<file path="config.mk">
export PLATFORM = asap7
export DESIGN_NAME = display_arbiter
export DESIGN_NICKNAME = d
export VERILOG_FILES = /design/src/rtl/display_arbiter.sv
export SDC_FILE = /design/constraint.sdc
export NUM_CORES = 1
export LEC_CHECK = 0
export CORE_ASPECT_RATIO = 1.5
export CORE_UTILIZATION = 60
export CORNER = BC
export DETAILED_ROUTE_END_ITERATION = 10
export DONT_BUFFER_PORTS = 1
export PLACE_DENSITY = 0.78
export SLEW_MARGIN = 20
export SYNTH_ARGS = -nofsm -noshare
export SYNTH_HDL_FRONTEND = slang
export SYNTH_SLANG_ARGS = --single-unit
</file>
<file path="constraint.sdc">
# times in ps, capacitances in fF
create_clock -name clock -period 324 [get_ports clock]
set_input_delay 64.8 -clock clock [delete_from_list [all_inputs] [get_ports clock]]
set_output_delay 64.8 -clock clock [all_outputs]
set_load 1 [all_outputs]
</file>
<file path="src/rtl/display_arbiter.sv">
// Fixed-priority owner of the 8-digit seven-segment path: grants one requester,
// holds it for a minimum time, and optionally routes its value through the BCD converter.
module display_arbiter #(
    parameter int unsigned NUM_REQ      = 3,
    parameter int unsigned HOLD_CYCLES  = 25000000,
    parameter int unsigned CONV_TIMEOUT = 255
) (
    input  logic                    clock,
    input  logic                    reset_n,
    input  logic [NUM_REQ-1:0]      req,
    input  logic [32*NUM_REQ-1:0]   req_value,
    input  logic [NUM_REQ-1:0]      req_decimal,
    output logic [NUM_REQ-1:0]      grant,
    output logic                    conv_start,
    output logic [31:0]             conv_binary,
    input  logic [31:0]             conv_bcd,
    input  logic                    conv_done,
    output logic [31:0]             disp_value,
    output logic                    disp_valid,
    output logic                    overflow,
    output logic                    conv_error
);

    localparam int unsigned IDX_W  = (NUM_REQ > 1) ? $clog2(NUM_REQ) : 1;
    localparam int unsigned HOLD_W = (HOLD_CYCLES > 0) ? $clog2(HOLD_CYCLES + 1) : 1;
    localparam int unsigned TMO_W  = $clog2(CONV_TIMEOUT + 2);
    localparam logic [31:0] DEC_MAX = 32'd99999999;

    localparam logic [1:0] ST_IDLE    = 2'd0;
    localparam logic [1:0] ST_LOAD    = 2'd1;
    localparam logic [1:0] ST_CONVERT = 2'd2;
    localparam logic [1:0] ST_SHOW    = 2'd3;

    logic [1:0]         state_q, state_d;
    logic [NUM_REQ-1:0] grant_q, grant_d;
    logic [IDX_W-1:0]   own_idx_q, own_idx_d;
    logic [31:0]        lat_value_q, lat_value_d;
    logic               lat_dec_q, lat_dec_d;
    logic               conv_start_q, conv_start_d;
    logic [31:0]        conv_binary_q, conv_binary_d;
    logic [31:0]        disp_value_q, disp_value_d;
    logic               disp_valid_q, disp_valid_d;
    logic               overflow_q, overflow_d;
    logic               conv_error_q, conv_error_d;
    logic [HOLD_W-1:0]  hold_cnt_q, hold_cnt_d;
    logic [TMO_W-1:0]   tmo_cnt_q, tmo_cnt_d;

    logic               any_req;
    logic [IDX_W-1:0]   pick_idx;
    logic [NUM_REQ-1:0] pick_oh;
    logic [31:0]        pick_value;
    logic               pick_dec;
    logic [31:0]        own_value;
    logic               own_dec;
    logic               own_req;
    logic               higher_req;
    logic               hold_done;

    // Lowest set request index wins; also mux out the owner's live inputs.
    always_comb begin
        any_req    = |req;
        pick_idx   = '0;
        pick_oh    = '0;
        pick_value = '0;
        pick_dec   = 1'b0;
        own_value  = '0;
        own_dec    = 1'b0;
        for (int i = NUM_REQ - 1; i >= 0; i--) begin
            if (req[i]) begin
                pick_idx = IDX_W'(i);
            end
        end
        pick_oh[pick_idx] = any_req;
        for (int i = 0; i < NUM_REQ; i++) begin
            if (IDX_W'(i) == pick_idx) begin
                pick_value = req_value[32*i +: 32];
                pick_dec   = req_decimal[i];
            end
            if (IDX_W'(i) == own_idx_q) begin
                own_value = req_value[32*i +: 32];
                own_dec   = req_decimal[i];
            end
        end
        own_req    = |(req & grant_q);
        higher_req = |(req & (grant_q - NUM_REQ'(1)));
        hold_done  = (hold_cnt_q == HOLD_W'(HOLD_CYCLES));
    end

    // Next-state and registered-output logic.
    always_comb begin
        state_d       = state_q;
        grant_d       = grant_q;
        own_idx_d     = own_idx_q;
        lat_value_d   = lat_value_q;
        lat_dec_d     = lat_dec_q;
        conv_start_d  = 1'b0;
        conv_binary_d = conv_binary_q;
        disp_value_d  = disp_value_q;
        disp_valid_d  = disp_valid_q;
        overflow_d    = overflow_q;
        conv_error_d  = conv_error_q;
        hold_cnt_d    = hold_cnt_q;
        tmo_cnt_d     = tmo_cnt_q;

        case (state_q)
            ST_IDLE: begin
                grant_d      = '0;
                disp_valid_d = 1'b0;
                if (any_req) begin
                    grant_d     = pick_oh;
                    own_idx_d   = pick_idx;
                    lat_value_d = pick_value;
                    lat_dec_d   = pick_dec;
                    hold_cnt_d  = '0;
                    state_d     = ST_LOAD;
                end
            end
            ST_LOAD: begin
                overflow_d   = 1'b0;
                conv_error_d = 1'b0;
                if (lat_dec_q && (lat_value_q <= DEC_MAX)) begin
                    conv_binary_d = lat_value_q;
                    conv_start_d  = 1'b1;
                    tmo_cnt_d     = '0;
                    state_d       = ST_CONVERT;
                end else begin
                    overflow_d   = lat_dec_q;
                    disp_value_d = lat_value_q;
                    disp_valid_d = 1'b1;
                    state_d      = ST_SHOW;
                end
            end
            ST_CONVERT: begin
                tmo_cnt_d = tmo_cnt_q + TMO_W'(1);
                if (conv_done) begin
                    disp_value_d = conv_bcd;
                    disp_valid_d = 1'b1;
                    state_d      = ST_SHOW;
                end else if (tmo_cnt_d == TMO_W'(CONV_TIMEOUT)) begin
                    conv_error_d = 1'b1;
                    disp_value_d = lat_value_q;
                    disp_valid_d = 1'b1;
                    state_d      = ST_SHOW;
                end
            end
            ST_SHOW: begin
                if (!hold_done) begin
                    hold_cnt_d = hold_cnt_q + HOLD_W'(1);
                end
                if (hold_done && (higher_req || !own_req)) begin
                    if (any_req) begin
                        grant_d     = pick_oh;
                        own_idx_d   = pick_idx;
                        lat_value_d = pick_value;
                        lat_dec_d   = pick_dec;
                        hold_cnt_d  = '0;
                        state_d     = ST_LOAD;
                    end else begin
                        grant_d      = '0;
                        disp_valid_d = 1'b0;
                        state_d      = ST_IDLE;
                    end
                end else if (own_req && ((own_value != lat_value_q) || (own_dec != lat_dec_q))) begin
                    // Owner updated its value: redisplay without restarting the hold.
                    lat_value_d = own_value;
                    lat_dec_d   = own_dec;
                    state_d     = ST_LOAD;
                end
            end
            default: begin
                state_d = ST_IDLE;
            end
        endcase
    end

    // State and output registers.
    always_ff @(posedge clock or negedge reset_n) begin
        if (!reset_n) begin
            state_q       <= ST_IDLE;
            grant_q       <= '0;
            own_idx_q     <= '0;
            lat_value_q   <= '0;
            lat_dec_q     <= 1'b0;
            conv_start_q  <= 1'b0;
            conv_binary_q <= '0;
            disp_value_q  <= '0;
            disp_valid_q  <= 1'b0;
            overflow_q    <= 1'b0;
            conv_error_q  <= 1'b0;
            hold_cnt_q    <= '0;
            tmo_cnt_q     <= '0;
        end else begin
            state_q       <= state_d;
            grant_q       <= grant_d;
            own_idx_q     <= own_idx_d;
            lat_value_q   <= lat_value_d;
            lat_dec_q     <= lat_dec_d;
            conv_start_q  <= conv_start_d;
            conv_binary_q <= conv_binary_d;
            disp_value_q  <= disp_value_d;
            disp_valid_q  <= disp_valid_d;
            overflow_q    <= overflow_d;
            conv_error_q  <= conv_error_d;
            hold_cnt_q    <= hold_cnt_d;
            tmo_cnt_q     <= tmo_cnt_d;
        end
    end

    assign grant       = grant_q;
    assign conv_start  = conv_start_q;
    assign conv_binary = conv_binary_q;
    assign disp_value  = disp_value_q;
    assign disp_valid  = disp_valid_q;
    assign overflow    = overflow_q;
    assign conv_error  = conv_error_q;

endmodule

</file>
* Yosys cells after proc, flatten, opt, wreduce, memory -nomap -nowiden
Index checks and enable logic that the tools add are counted.
** Word-level totals
- Word-level logic and storage cells :: 127
- Bits of input ports :: 137
- Output and inout port bits :: 71
- Bits in registers :: 142
** Cells by class
- Mux-type cells :: 61
- Bitwise gates (word level) :: 3
- Reductions and logical operators :: 24
- $add $sub $neg :: 3
- $lt $le $gt $ge :: 3
- Eq/ne operators :: 20
** Operator list (count)
- $mux 32 :: 12
- $pmux 32 s2 :: 2
- $mux 25 :: 4
- $pmux 25 s2 :: 1
- $le 32x27->1 const B :: 1
- $ne 32x32->1 :: 1
- $add 25x1->25 const B :: 1
- $eq 25x25->1 const B :: 1
- $mux 1 :: 21
- $mux 2 :: 10
- $pmux 9 s2 :: 1
- $ne 2x2->1 const B :: 7
- $reduce_and 2->1 :: 5
- $add 9x1->9 const B :: 1
- $and 3x3->3 :: 3
- $eq 9x8->1 const B :: 1
- $mux 9 :: 1
- $reduce_and 3->1 :: 3
- $reduce_or 3->1 :: 3
- $pmux 2 s4 :: 1
- $logic_not 2->1 :: 3
- $mux 3 :: 2
- $ne 3x3->1 const B :: 2
- $pmux 3 s2 :: 1
- 17 further kinds :: 26

* Depth between registers and ports, before layout
Gate-level depths: netlist of run 1.
- Word-level depth :: 11
- Depth in mapped cells :: 12
- Gate-level depth less buffers :: 10

* Worst setup path before layout of run 1
Ideal clock, no wire load.
- Kind :: register to register
- Start point :: reg hold_cnt_q[1]
- End point :: reg hold_cnt_q[22]
- Required time :: 309.4 ps
- Data arrival time :: 293.4 ps
- Clock period less this slack :: 308.0 ps
- Path buffers :: 0
- Stages on the path, launching flop included :: 10
- Setup time :: 14.6 ps
- Slack :: 16.0 ps
- Cells stage by stage :: DFFASRHQNx1 OR5x1 OR3x2 OR5x1 OR3x2 OR3x2 OR2x6 NOR2x2 AND3x1 AO21x2
** On the way
- Word-level cells in the longest chain between the ends :: 5
- Elaborated cells on any way between the ends :: 7
- Those cells by class :: 1 x add/sub; 1 x eq/ne; 4 x mux; 1 x reduce/logical
** Ends and longest elaborated chain
- from (decl) :: RTL line 45 : logic [HOLD_W-1:0] hold_cnt_q, hold_cnt_d;
- from (signal assigned) :: RTL line 204 : hold_cnt_q <= hold_cnt_d;
- $add 25x1->25 / $eq 25x25->1 (equally long branches) :: RTL line 148, 86
- $mux 25 :: RTL line 147 : if (!hold_done) begin
- $mux 25 :: RTL line 151 : if (any_req) begin
- $mux 25 (*) :: RTL line 150 : if (hold_done && (higher_req || !own_req)) begin
- $pmux 25 s2 (*) :: RTL line 105 : case (state_q)
Mark *: on every way between the ends. The rest lies on a longest branch, timed or not.
A chain may end at the register's enable or synchronous reset.

* Worst setup path after layout of run 1
- Start point :: reg own_idx_q[0]
- End point :: reg lat_value_q[25]
** On the way
- Word-level cells in the longest chain between the ends :: 9
- Elaborated cells on any way between the ends :: 18
- Those cells by class :: 5 x eq/ne; 9 x mux; 4 x reduce/logical
** Ends and longest elaborated chain
- from (decl) :: RTL line 36 : logic [IDX_W-1:0] own_idx_q, own_idx_d;
- from (signal assigned) :: RTL line 195 : own_idx_q <= own_idx_d;
- $logic_not 2->1 :: RTL line 79 : if (IDX_W'(i) == own_idx_q) begin
- $mux 32 / $mux 1 (equally long branches) (3 in series) :: RTL line 79
- $ne 32x32->1 / $ne 1x1->1 (equally long branches) :: RTL line 163 : end else if (own_req && ((own_value != lat_value_q) || (own_dec != lat_dec_q))) begin
- $logic_or 1x1->1 :: RTL line 163
- $logic_and 1x1->1 :: RTL line 163
- $ne 3x3->1 (no source line)
- $reduce_and 2->1 (no source line)
- to (signal assigned) :: RTL line 196 : lat_value_q <= lat_value_d;
- to (decl) :: RTL line 37 : logic [31:0] lat_value_q, lat_value_d;
Several ways; a longest one is shown, not always the timed one. The select of a mux whose other input is x is not followed.

==> results of run 1 <==
-- cells in the final DEF, fill, tap and decap left out, types with 8 or more instances in the layout --
cell,instances
AO21x1,139
OAI21x1,26
AO22x1,10
NOR2x1,11
AOI21x1,39
AND3x1,32
OR4x1,9
NAND2x1,43
XNOR2x2,34
BUFx3,21
DFFASRHQNx1,142
BUFx10,17
AO221x1,33
AND2x2,49
INVx1,126
TIEHIx1,142
OR3x1,51
AND4x1,9
BUFx6f,8
OA211x2,67
OA21x2,90
-- final timing paths --
check	start	end	slack, ps
setup / recovery	own_idx_q[0]$_DFFE_PN0P_	lat_value_q[25]$_DFFE_PN0P_	4
hold / removal	reset_n	grant[2]$_DFFE_PN0P_	2
setup reg to reg	own_idx_q[0]$_DFFE_PN0P_	lat_value_q[25]$_DFFE_PN0P_	4
hold reg to reg	disp_value[11]$_DFFE_PN0P_	disp_value[11]$_DFFE_PN0P_	39
max in group asynchronous	reset_n	disp_value[23]$_DFFE_PN0P_	258
min in group clock	conv_done	conv_error$_DFFE_PN0P_	5
-- critical path, cell delays in order (launching register included) --
cell and delay [ps]:
DFFASRHQNx1 43, BUFx6f 18, BUFx6f 17, AND2x2 20, AO21x1 15, AO21x1 17
XNOR2x2 23, AND4x1 22, AND5x1 33, AND5x2 37, BUFx6f 20, OR3x1 15
OA21x2 15
-- cells by family after synthesis --
logic type             count (synthesis)
flip-flops                           142
other                                  1
AND/OR/NAND/NOR                      234
buffers and inverters                206
AO/OA/AOI/OAI                        419
XOR/XNOR                              34
-- sequential cells by signal, summed over array words and instances (netlist names), 2 cells and up --
register,count
disp_value,32
grant,3
hold_cnt_q,25
own_idx_q,2
state_q,2
lat_value_q,32
tmo_cnt_q,9
conv_binary,32
-- metal layers --
| metal | vias up | share of wire |
|---|---|---|
| M7 | - | 0 |
| M2 | 5816 | 0.29 |
| M4 | 198 | 0.13 |
| M3 | 972 | 0.49 |
| M1 | 3754 | - |
| M5 | 6 | 0.075 |
| M6 | 2 | 0.0012 |
-- power by group through the flow --
stage | Combinational, mW | Clock, mW | Sequential, mW
2_1_floorplan | 2.20 | 0 | 1.12
5_1_grt | 2.53 | 0.712 | 1.16
4_1_cts | 2.41 | 0.690 | 1.15
3_3_place_gp | 2.37 | 0 | 1.16
6_report | 2.45 | 0.688 | 1.14
3_5_place_dp | 2.39 | 0 | 1.16
-- metrics by stage --
stage	instances	total power, mW	util	hold slack, ps
finish	1304	4.29	0.670	2.20
CTS	1300	4.24	0.668	3.86
floorplan	1177	3.31	-	38.0
global route	1304	4.40	0.670	1.60
detailed placement	1266	3.55	0.643	39.5
global placement	1266	3.52	0.643	39.1
-- what timing repair did --
item                       in CTS  in global routing
hold endpoints to repair      109                  1
setup endpoints to repair       0                 18
hold buffers                    2                  1
setup buffers                   0                  1
-- layout make-up --
class / count / area [sq um]
Fill cell: 1301 / 74.6
Multi-Input combinational cell: 687 / 72.5
Sequential cell: 142 / 53.8
Tie cell: 142 / 6.21
Inverter: 128 / 5.63
Clock buffer: 25 / 4.78
Timing Repair Buffer: 37 / 3.97
Tap cell: 136 / 3.97
Clock inverter: 7 / 0.583
==> impl_results.md, run 1 <==
* Most used DFF post-synth: DFFASRHQNx1
* Final wirelength at 3400 microns
* Top cells by count, synth: DFFASRHQNx1, AO21x1, INVx1
* Peak fanout along the critical path at 22
* Vias in the first global route at a little over 9,000
* Dpl ws at around 14 ps
* NetSw at approximately 1.7 mW
* Arr. time, crit path at roughly 370 ps
* Critical path capture point type: flop
* # DRC at 0
* Gr ovfl total at 0
* Maximum clock path buffer count at 2
* Design Area, Final at approximately 150 sq um
* RSZ-0062 raised after global routing: false
* Max Transition Viols Final at 0
* Max-Cap Viols at 0
* Final hold vios at 0
* Final nets at roughly 1,300
* Wire per inst at 2.61 microns
* First-pass GRT wire length at roughly 5000 microns
* Clk Latency, worst-skew pair at 65 ps
* VDD IR-drop max at 6.69 mV
* M2 usage at 0.282
* Setup violators final at 0
* Vias at approximately 11,000
* CTS sink count at around 140
* Complex-gate fraction of the synthesized area at 0.326
* DRT M2 WL at about 1000 microns
* Tot GR Track Use at 0.135
* Ys async rst share at 1.00
* Die area at slightly below 300 sq um
* Routed M4 length at 459 microns
* Final Cycle Share at 0.988
* Post-synth top area share at 0.390
* M3 routed WL at 1680 microns
* Count leader, synth: DFFASRHQNx1
* Io pins at 208
* Area after DPL at between 100 and 150 sq um
* Sequential fraction of design power at 0.267
* GR Util M4 at 0.0442
* Status: complete, no violations
* Final Skew at between 5 and 6 ps
* Final Critical Period at 320 ps
* Internal power at roughly 2.6 mW
* Clock slew at reported path FFs at 13 ps
* Logic pwr share at 0.573
* GP Congestion at 0.610
* Synthesized flop and latch total at 142
* Achievable Freq at 3.12 GHz
* Vias/cell at 8.24
* CP Class: flop to flop
* HPWL after DPL at 2560 microns
* Worst slew pin tran at approximately 180 ps
* Syn Inst Count at 1,036
* Post-synthesis xor/xnor area fraction at 0.0395
* I/O Buffers at 0
* Crit path required time at 372 ps
* Adder-cell share of the synthesized area at 0
* CP Launch Type: flop
* Initial DRC count at 313
* Global routing usage on M3 at 0.274
* LEAKAGE at slightly below 80 nW
* Synth unique cells at 41
* Largest net degree at the start of global routing at 110
* Mapped cell area at 138 sq um
* FF-to-FF path depth at 12
* Simple-Gate Fraction of Synth Area at 0.160
* Hold WC Path Type: primary input to asynchronous set/reset pin
* Ranking of synthesized cells by area: DFFASRHQNx1, AO21x1, OA21x2, OA211x2, INVx1
* Area leader, netlist: DFFASRHQNx1
* Gr busiest metal: M2
* Clock root buffer: BUFx4
* Slew headroom at 0.426
* Setup TNS Final at 0 ps
* Avg Cell Area, Syn at 0.133 sq um
* Fin worst setup slack at 3.76 ps
* Antenna-violating nets left at 0
* Chip height at 20.6 microns
* DRT Pass-1 Iters at 4
* Ant. Diodes at 0
* CTS Buf Count at 17
* Starting Density at 0.610
* Largest family of logic cells by synthesized area: compound AO/OA/AOI/OAI gates
* Seq/Total Area, Yosys at 0.390
* PwrDens at 28,300 nW/um^2
* CTS tree: done
* H-tree Lvls at 4
* Area Growth Syn to Fin at 9.80%
* Clk network pwr share at 0.160
* Share of cells above drive strength 1 at 0.284
* Cell Rows at 68
* Core Box Area at 226 sq um
* Synth warnings at 1
* Switching share of power at 0.388
* Chip Width at 14.4 microns
(Power assumes the default switching activity.)
==> run 2: changes to the inputs <==
Settings changed: RECOVER_POWER from default to 50.
==> impl_results.md, run 2 (same netlist as run 1, synthesis figures left out) <==
* Setup violators final at 0 (unchanged)
* LEAKAGE at 78.5 nW (-0.14%)
* Final wirelength at 3410 microns (+0.24%)
* Worst slew pin tran at 364 ps (+181 ps)
* Status: finished, violations left
* Final nets at 1,292 (unchanged)
* H-tree Lvls at 4 (unchanged)
* Final hold vios at 0 (unchanged)
* Clk Latency, worst-skew pair at 65 ps (about the same)
* Tot GR Track Use at 0.135 (unchanged)
* I/O Buffers at 0 (unchanged)
* Arr. time, crit path at 369 ps (about the same)
* GP Congestion at 0.610 (unchanged)
* Hold WC Path Type: primary input to flop
* Ant. Diodes at 0 (unchanged)
* CP Launch Type: flop
* Share of cells above drive strength 1 at 0.284 (unchanged)
* Fin Hold WS at 5.24 ps (+3.04 ps)
* HPWL after DPL at 2560 microns (unchanged)
* Clock root buffer: BUFx4
* DRT Pass-1 Iters at 6 (+2)
* Inst Count DP at 1,266 (unchanged)
* Vias in the first global route at 9,352 (unchanged)
* Clk network pwr share at 0.160 (about the same)
* Core Box Area at 226 sq um (unchanged)
* Achievable Freq at 3.12 GHz (-0.22%)
* RSZ-0062 raised after global routing: false
* Dpl ws at 13.8 ps (unchanged)
* VDD IR-drop max at 6.70 mV (+0.23%)
* Crit path required time at 372 ps (about the same)
* Gr ovfl total at 0 (unchanged)
* Initial DRC count at 347 (+11%)
* Slew headroom at -0.139 (-0.565)
* Wire per inst at 2.62 microns (+0.24%)
* Setup TNS Final at 0 ps (unchanged)
* Io pins at 208 (unchanged)
* PwrDens at 28,300 nW/um^2 (about the same)
* Chip height at 20.6 microns (unchanged)
* Final Cycle Share at 0.991 (+0.00221)
* Clock slew at reported path FFs at 12 ps (about the same)
* Cell Rows at 68 (unchanged)
* Largest net degree at the start of global routing at 110 (unchanged)
* NetSw at 1.66 mW (-0.15%)
* First-pass GRT wire length at 5030 microns (unchanged)
* Max Transition Viols Final at 110 (+110)
* Chip Width at 14.4 microns (unchanged)
* Max-Cap Viols at 1 (+1)
* Switching share of power at 0.388 (-0.000404)
* Final Critical Period at 321 ps (+0.717 ps)
* Fin worst setup slack at 3.04 ps (-0.717 ps)
* Vias/cell at 8.20 (-0.53%)
* CP Class: flop to flop
* Vias at 10,700 (-0.53%)
* Maximum clock path buffer count at 2 (unchanged)
* Critical path capture point type: flop
* Failing checks: capacitance limit, slew limit
* Antenna-violating nets left at 0 (unchanged)
* Logic pwr share at 0.572 (about the same)
* CTS sink count at 142 (unchanged)
* Sequential fraction of design power at 0.268 (about the same)
* # DRC at 0 (unchanged)
* Die area at 296 sq um (unchanged)
* Area Growth Syn to Fin at 9.72% (about the same)
* CTS Buf Count at 17 (unchanged)
* Starting Density at 0.610 (unchanged)
* Final Non-Filler Cells at 1,304 (unchanged)
* Commonest cells after routing, fill and taps aside: DFFASRHQNx1, TIEHIx1, AO21x1
* Util after Layout at 0.670 (about the same)
* CTS tree: done
* Internal power at 2.62 mW (about the same)
* Final Skew at 5.69 ps (+0.187 ps)
* Peak fanout along the critical path at 22 (unchanged)
run 2: cell count changes in the layout (fill, tap and decap cells not counted):
cell / previous run / this run
BUFx8: 6 / 5
BUFx2: 3 / 4
run 2: path summary, 6_finish.rpt:
check / start / cells past startpoint / slack (ps) / to
setup / recovery: own_idx_q[0]$_DFFE_PN0P_ / 12 / 3 / lat_value_q[25]$_DFFE_PN0P_
hold / removal: conv_done / 2 / 5 / conv_error$_DFFE_PN0P_
setup reg to reg: own_idx_q[0]$_DFFE_PN0P_ / 12 / 3 / lat_value_q[25]$_DFFE_PN0P_
hold reg to reg: disp_value[11]$_DFFE_PN0P_ / 1 / 39 / disp_value[11]$_DFFE_PN0P_
max in group asynchronous: reset_n / 1 / 177 / conv_binary[9]$_DFFE_PN0P_
min in group asynchronous: reset_n / 1 / 24 / disp_value[1]$_DFFE_PN0P_
run 2: stage by stage:
step,power (mW),instance area [sq um]
floorplan,3.31,144
global placement,3.52,145
detailed placement,3.55,145
CTS,4.24,151
global route,4.40,151
finish,4.28,151
run 2: power groups by stage:
stage          combinational [mW]  sequential (mW)  clock (mW)
2_1_floorplan                2.20             1.12           0
3_3_place_gp                 2.37             1.16           0
3_5_place_dp                 2.39             1.16           0
4_1_cts                      2.41             1.15       0.690
5_1_grt                      2.53             1.16       0.712
6_report                     2.45             1.15       0.687
run 2: timing repair:
item / in CTS / in global routing
endpoints found under the hold margin: 109 / 1
setup buffers: 0 / 1
setup endpoints to repair: 0 / 18
hold buffers: 2 / 1
run 2: final cells by class:
class	instances	area (sq um)
Clock inverter	7	0.583
Multi-Input combinational cell	687	72.5
Clock buffer	25	4.78
Sequential cell	142	53.8
Fill cell	1300	74.7
Inverter	128	5.63
Tie cell	142	6.21
Tap cell	136	3.97
Timing Repair Buffer	37	3.86
run 2: routing by layer:
| metal | track usage | vias up | wire, microns |
|---|---|---|---|
| M6 | 0 | 0 | 0 |
| M4 | 0.0442 | 202 | 475 |
| M3 | 0.274 | 952 | 1680 |
| M1 | - | 3754 | - |
| M5 | 0.0618 | 2 | 257 |
| M2 | 0.282 | 5781 | 1000 |
| M7 | 0 | - | 0 |
run 2: critical path, stage by stage (launching register included):
cell and delay (ps):
DFFASRHQNx1 43, BUFx6f 18, BUFx6f 17, AND2x2 20
AO21x1 15, AO21x1 17, XNOR2x2 22, AND4x1 22
AND5x1 33, AND5x2 37, BUFx6f 19, OR3x1 15
OA21x2 15
==> run 3: changes to the inputs <==
Settings changed: CORE_UTILIZATION 60 to 55, PLACE_DENSITY 0.78 to default, PLACE_DENSITY_LB_ADDON from default to 0.2.
==> impl_results.md, run 3 (same netlist as run 1, synthesis figures left out) <==
* Maximum clock path buffer count at 2 (unchanged)
* CTS sink count at 142 (unchanged)
* Sequential fraction of design power at 0.272 (+0.004)
* Reg2Reg Setup Slack at 5 ps (+2 ps)
* Gr ovfl total at 0 (unchanged)
* Final total power at 4.22 mW (-1.5%)
* Wire per inst at 2.64 microns (+1.1%)
* H-tree Lvls at 4 (unchanged)
* DRT Pass-1 Iters at 4 (-2)
* Internal power at 2.57 mW (-1.9%)
* Largest net degree at the start of global routing at 100 (-9.1%)
* # DRC at 0 (unchanged)
* Vias at 10,500 (-1.7%)
* Clock root buffer: BUFx4
* Die area at 319 sq um (+8.0%)
* CTS Buf Count at 17 (unchanged)
* Switching share of power at 0.391 (+0.00281)
* Final hold vios at 0 (unchanged)
* Peak fanout along the critical path at 40 (+82%)
* Share of cells above drive strength 1 at 0.278 (-0.00580)
* Max Transition Viols Final at 100 (-9.1%)
* Chip Width at 14.9 microns (+3.8%)
* Achievable Freq at 3.14 GHz (+0.74%)
* NetSw at 1.65 mW (-0.77%)
* Starting Density at 0.560 (-0.0503)
* Cell Rows at 71 (+4.4%)
* PwrDens at 28,000 nW/um^2 (-0.98%)
* Clock slew at reported path FFs at 13 ps (about the same)
* Core Box Area at 246 sq um (+9.0%)
* RSZ-0062 raised after global routing: false
* Final Critical Period at 319 ps (-2.37 ps)
* Critical path capture point type: flop
* Antenna-violating nets left at 0 (unchanged)
* First-pass GRT wire length at 5150 microns (+2.4%)
* Fin worst setup slack at 5.41 ps (+2.37 ps)
* Final Cycle Share at 0.983 (-0.00731)
* Slew headroom at -0.133 (+0.00591)
* Clk network pwr share at 0.157 (-0.003)
* Failing checks: capacitance limit, slew limit
* LEAKAGE at 77.6 nW (-1.2%)
* Setup TNS Final at 0 ps (unchanged)
* CTS tree: done
* Setup violators final at 0 (unchanged)
* Ant. Diodes at 0 (unchanged)
* Commonest cells after routing, fill and taps aside: DFFASRHQNx1, TIEHIx1, AO21x1
* Max-Cap Viols at 1 (unchanged)
* Vias/cell at 8.07 (-1.6%)
* Chip height at 21.4 microns (+4.0%)
* VDD IR-drop max at 6.32 mV (-5.8%)
* CP Class: flop to flop
* Area Growth Syn to Fin at 9.16%
* I/O Buffers at 0 (unchanged)
* Logic pwr share at 0.571 (about the same)
* Worst slew pin tran at 363 ps (-1.89 ps)
* Dpl ws at 14.9 ps (+1.10 ps)
* HPWL after DPL at 2600 microns (+1.4%)
* Status: finished, violations left
* Initial DRC count at 281 (-19%)
* GP Congestion at 0.596 (-2.2%)
* Postcts setup bufs at 0 (unchanged)
* Tot GR Track Use at 0.128 (-0.00618)
* Crit path required time at 372 ps (about the same)
* Final Skew at 5.01 ps (-0.685 ps)
* Clk Latency, worst-skew pair at 64 ps (about the same)
* Io pins at 208 (unchanged)
* Final nets at 1,284 (-0.62%)
* Final wirelength at 3440 microns (+0.91%)
* CP Launch Type: flop
* Arr. time, crit path at 367 ps (-2 ps)
* Vias in the first global route at 9,393 (+0.44%)
* Hold WC Path Type: primary input to flop
-- run 3: cell types whose count changed in the layout (fill, tap and decap cells not counted), moves of 2 or more --
cell,previous run,this run
BUFx3,21,16
AND2x2,49,46
AND2x4,0,3
BUFx2,4,7
BUFx4,3,1
BUFx4f,2,0
-- run 3: final cells by class --
class,instances,area [sq um]
Tie cell,142,6.21
Clock buffer,25,4.52
Sequential cell,142,53.8
Inverter,128,5.61
Multi-Input combinational cell,687,72.7
Tap cell,142,4.14
Timing Repair Buffer,29,3.00
Fill cell,1453,95.8
Clock inverter,7,0.598
-- run 3: per-layer routing --
metal	share of wire	wire length, microns	global-route usage	up-vias
M4	0.13	441	0.0440	184
M6	0	0	0	0
M3	0.48	1640	0.253	867
M2	0.31	1070	0.263	5718
M7	0	0	0	-
M5	0.085	291	0.0740	0
M1	-	-	-	3738
-- run 3: worst max-delay path, stage by stage, from the launching register on --
cell         delay, ps
DFFASRHQNx1         49
BUFx6f              26
AND2x2              25
AO21x1              15
AO21x1              17
XNOR2x2             23
AND4x1              23
AND4x1              27
AND5x2              34
BUFx6f              20
OR3x1               14
OA21x2              15
-- run 3: final timing paths --
path | cells past startpoint | to | from
min reg2reg | 1 | disp_value[19]$_DFFE_PN0P_ | disp_value[19]$_DFFE_PN0P_
max in group asynchronous | 2 | conv_binary[29]$_DFFE_PN0P_ | reset_n
min | 2 | conv_error$_DFFE_PN0P_ | conv_done
max | 11 | lat_value_q[14]$_DFFE_PN0P_ | own_idx_q[0]$_DFFE_PN0P_
max reg2reg | 11 | lat_value_q[14]$_DFFE_PN0P_ | own_idx_q[0]$_DFFE_PN0P_
min in group asynchronous | 1 | conv_binary[11]$_DFFE_PN0P_ | reset_n
-- run 3: what timing repair did --
action,CTS,global route
setup endpoints to repair,0,20
endpoints found under the hold margin,99,1
hold buffers,2,1
-- run 3: per-stage QoR --
stage | util | cell area [sq um] | std cells | hold slack, ps
floorplan | - | 144 | 1177 | 38.0
global placement | 0.589 | 145 | 1267 | 39.0
detailed placement | 0.589 | 145 | 1267 | 39.4
CTS | 0.611 | 150 | 1301 | 2.99
global route | 0.611 | 151 | 1302 | 2.71
finish | 0.611 | 151 | 1302 | 5.94
-- run 3: power groups by stage --
| stage | combinational (mW) | sequential [mW] | clock (mW) |
|---|---|---|---|
| 3_5_place_dp | 2.38 | 1.16 | 0 |
| 6_report | 2.41 | 1.15 | 0.663 |
| 2_1_floorplan | 2.20 | 1.12 | 0 |
| 3_3_place_gp | 2.36 | 1.16 | 0 |
| 5_1_grt | 2.50 | 1.17 | 0.688 |
| 4_1_cts | 2.40 | 1.15 | 0.669 |
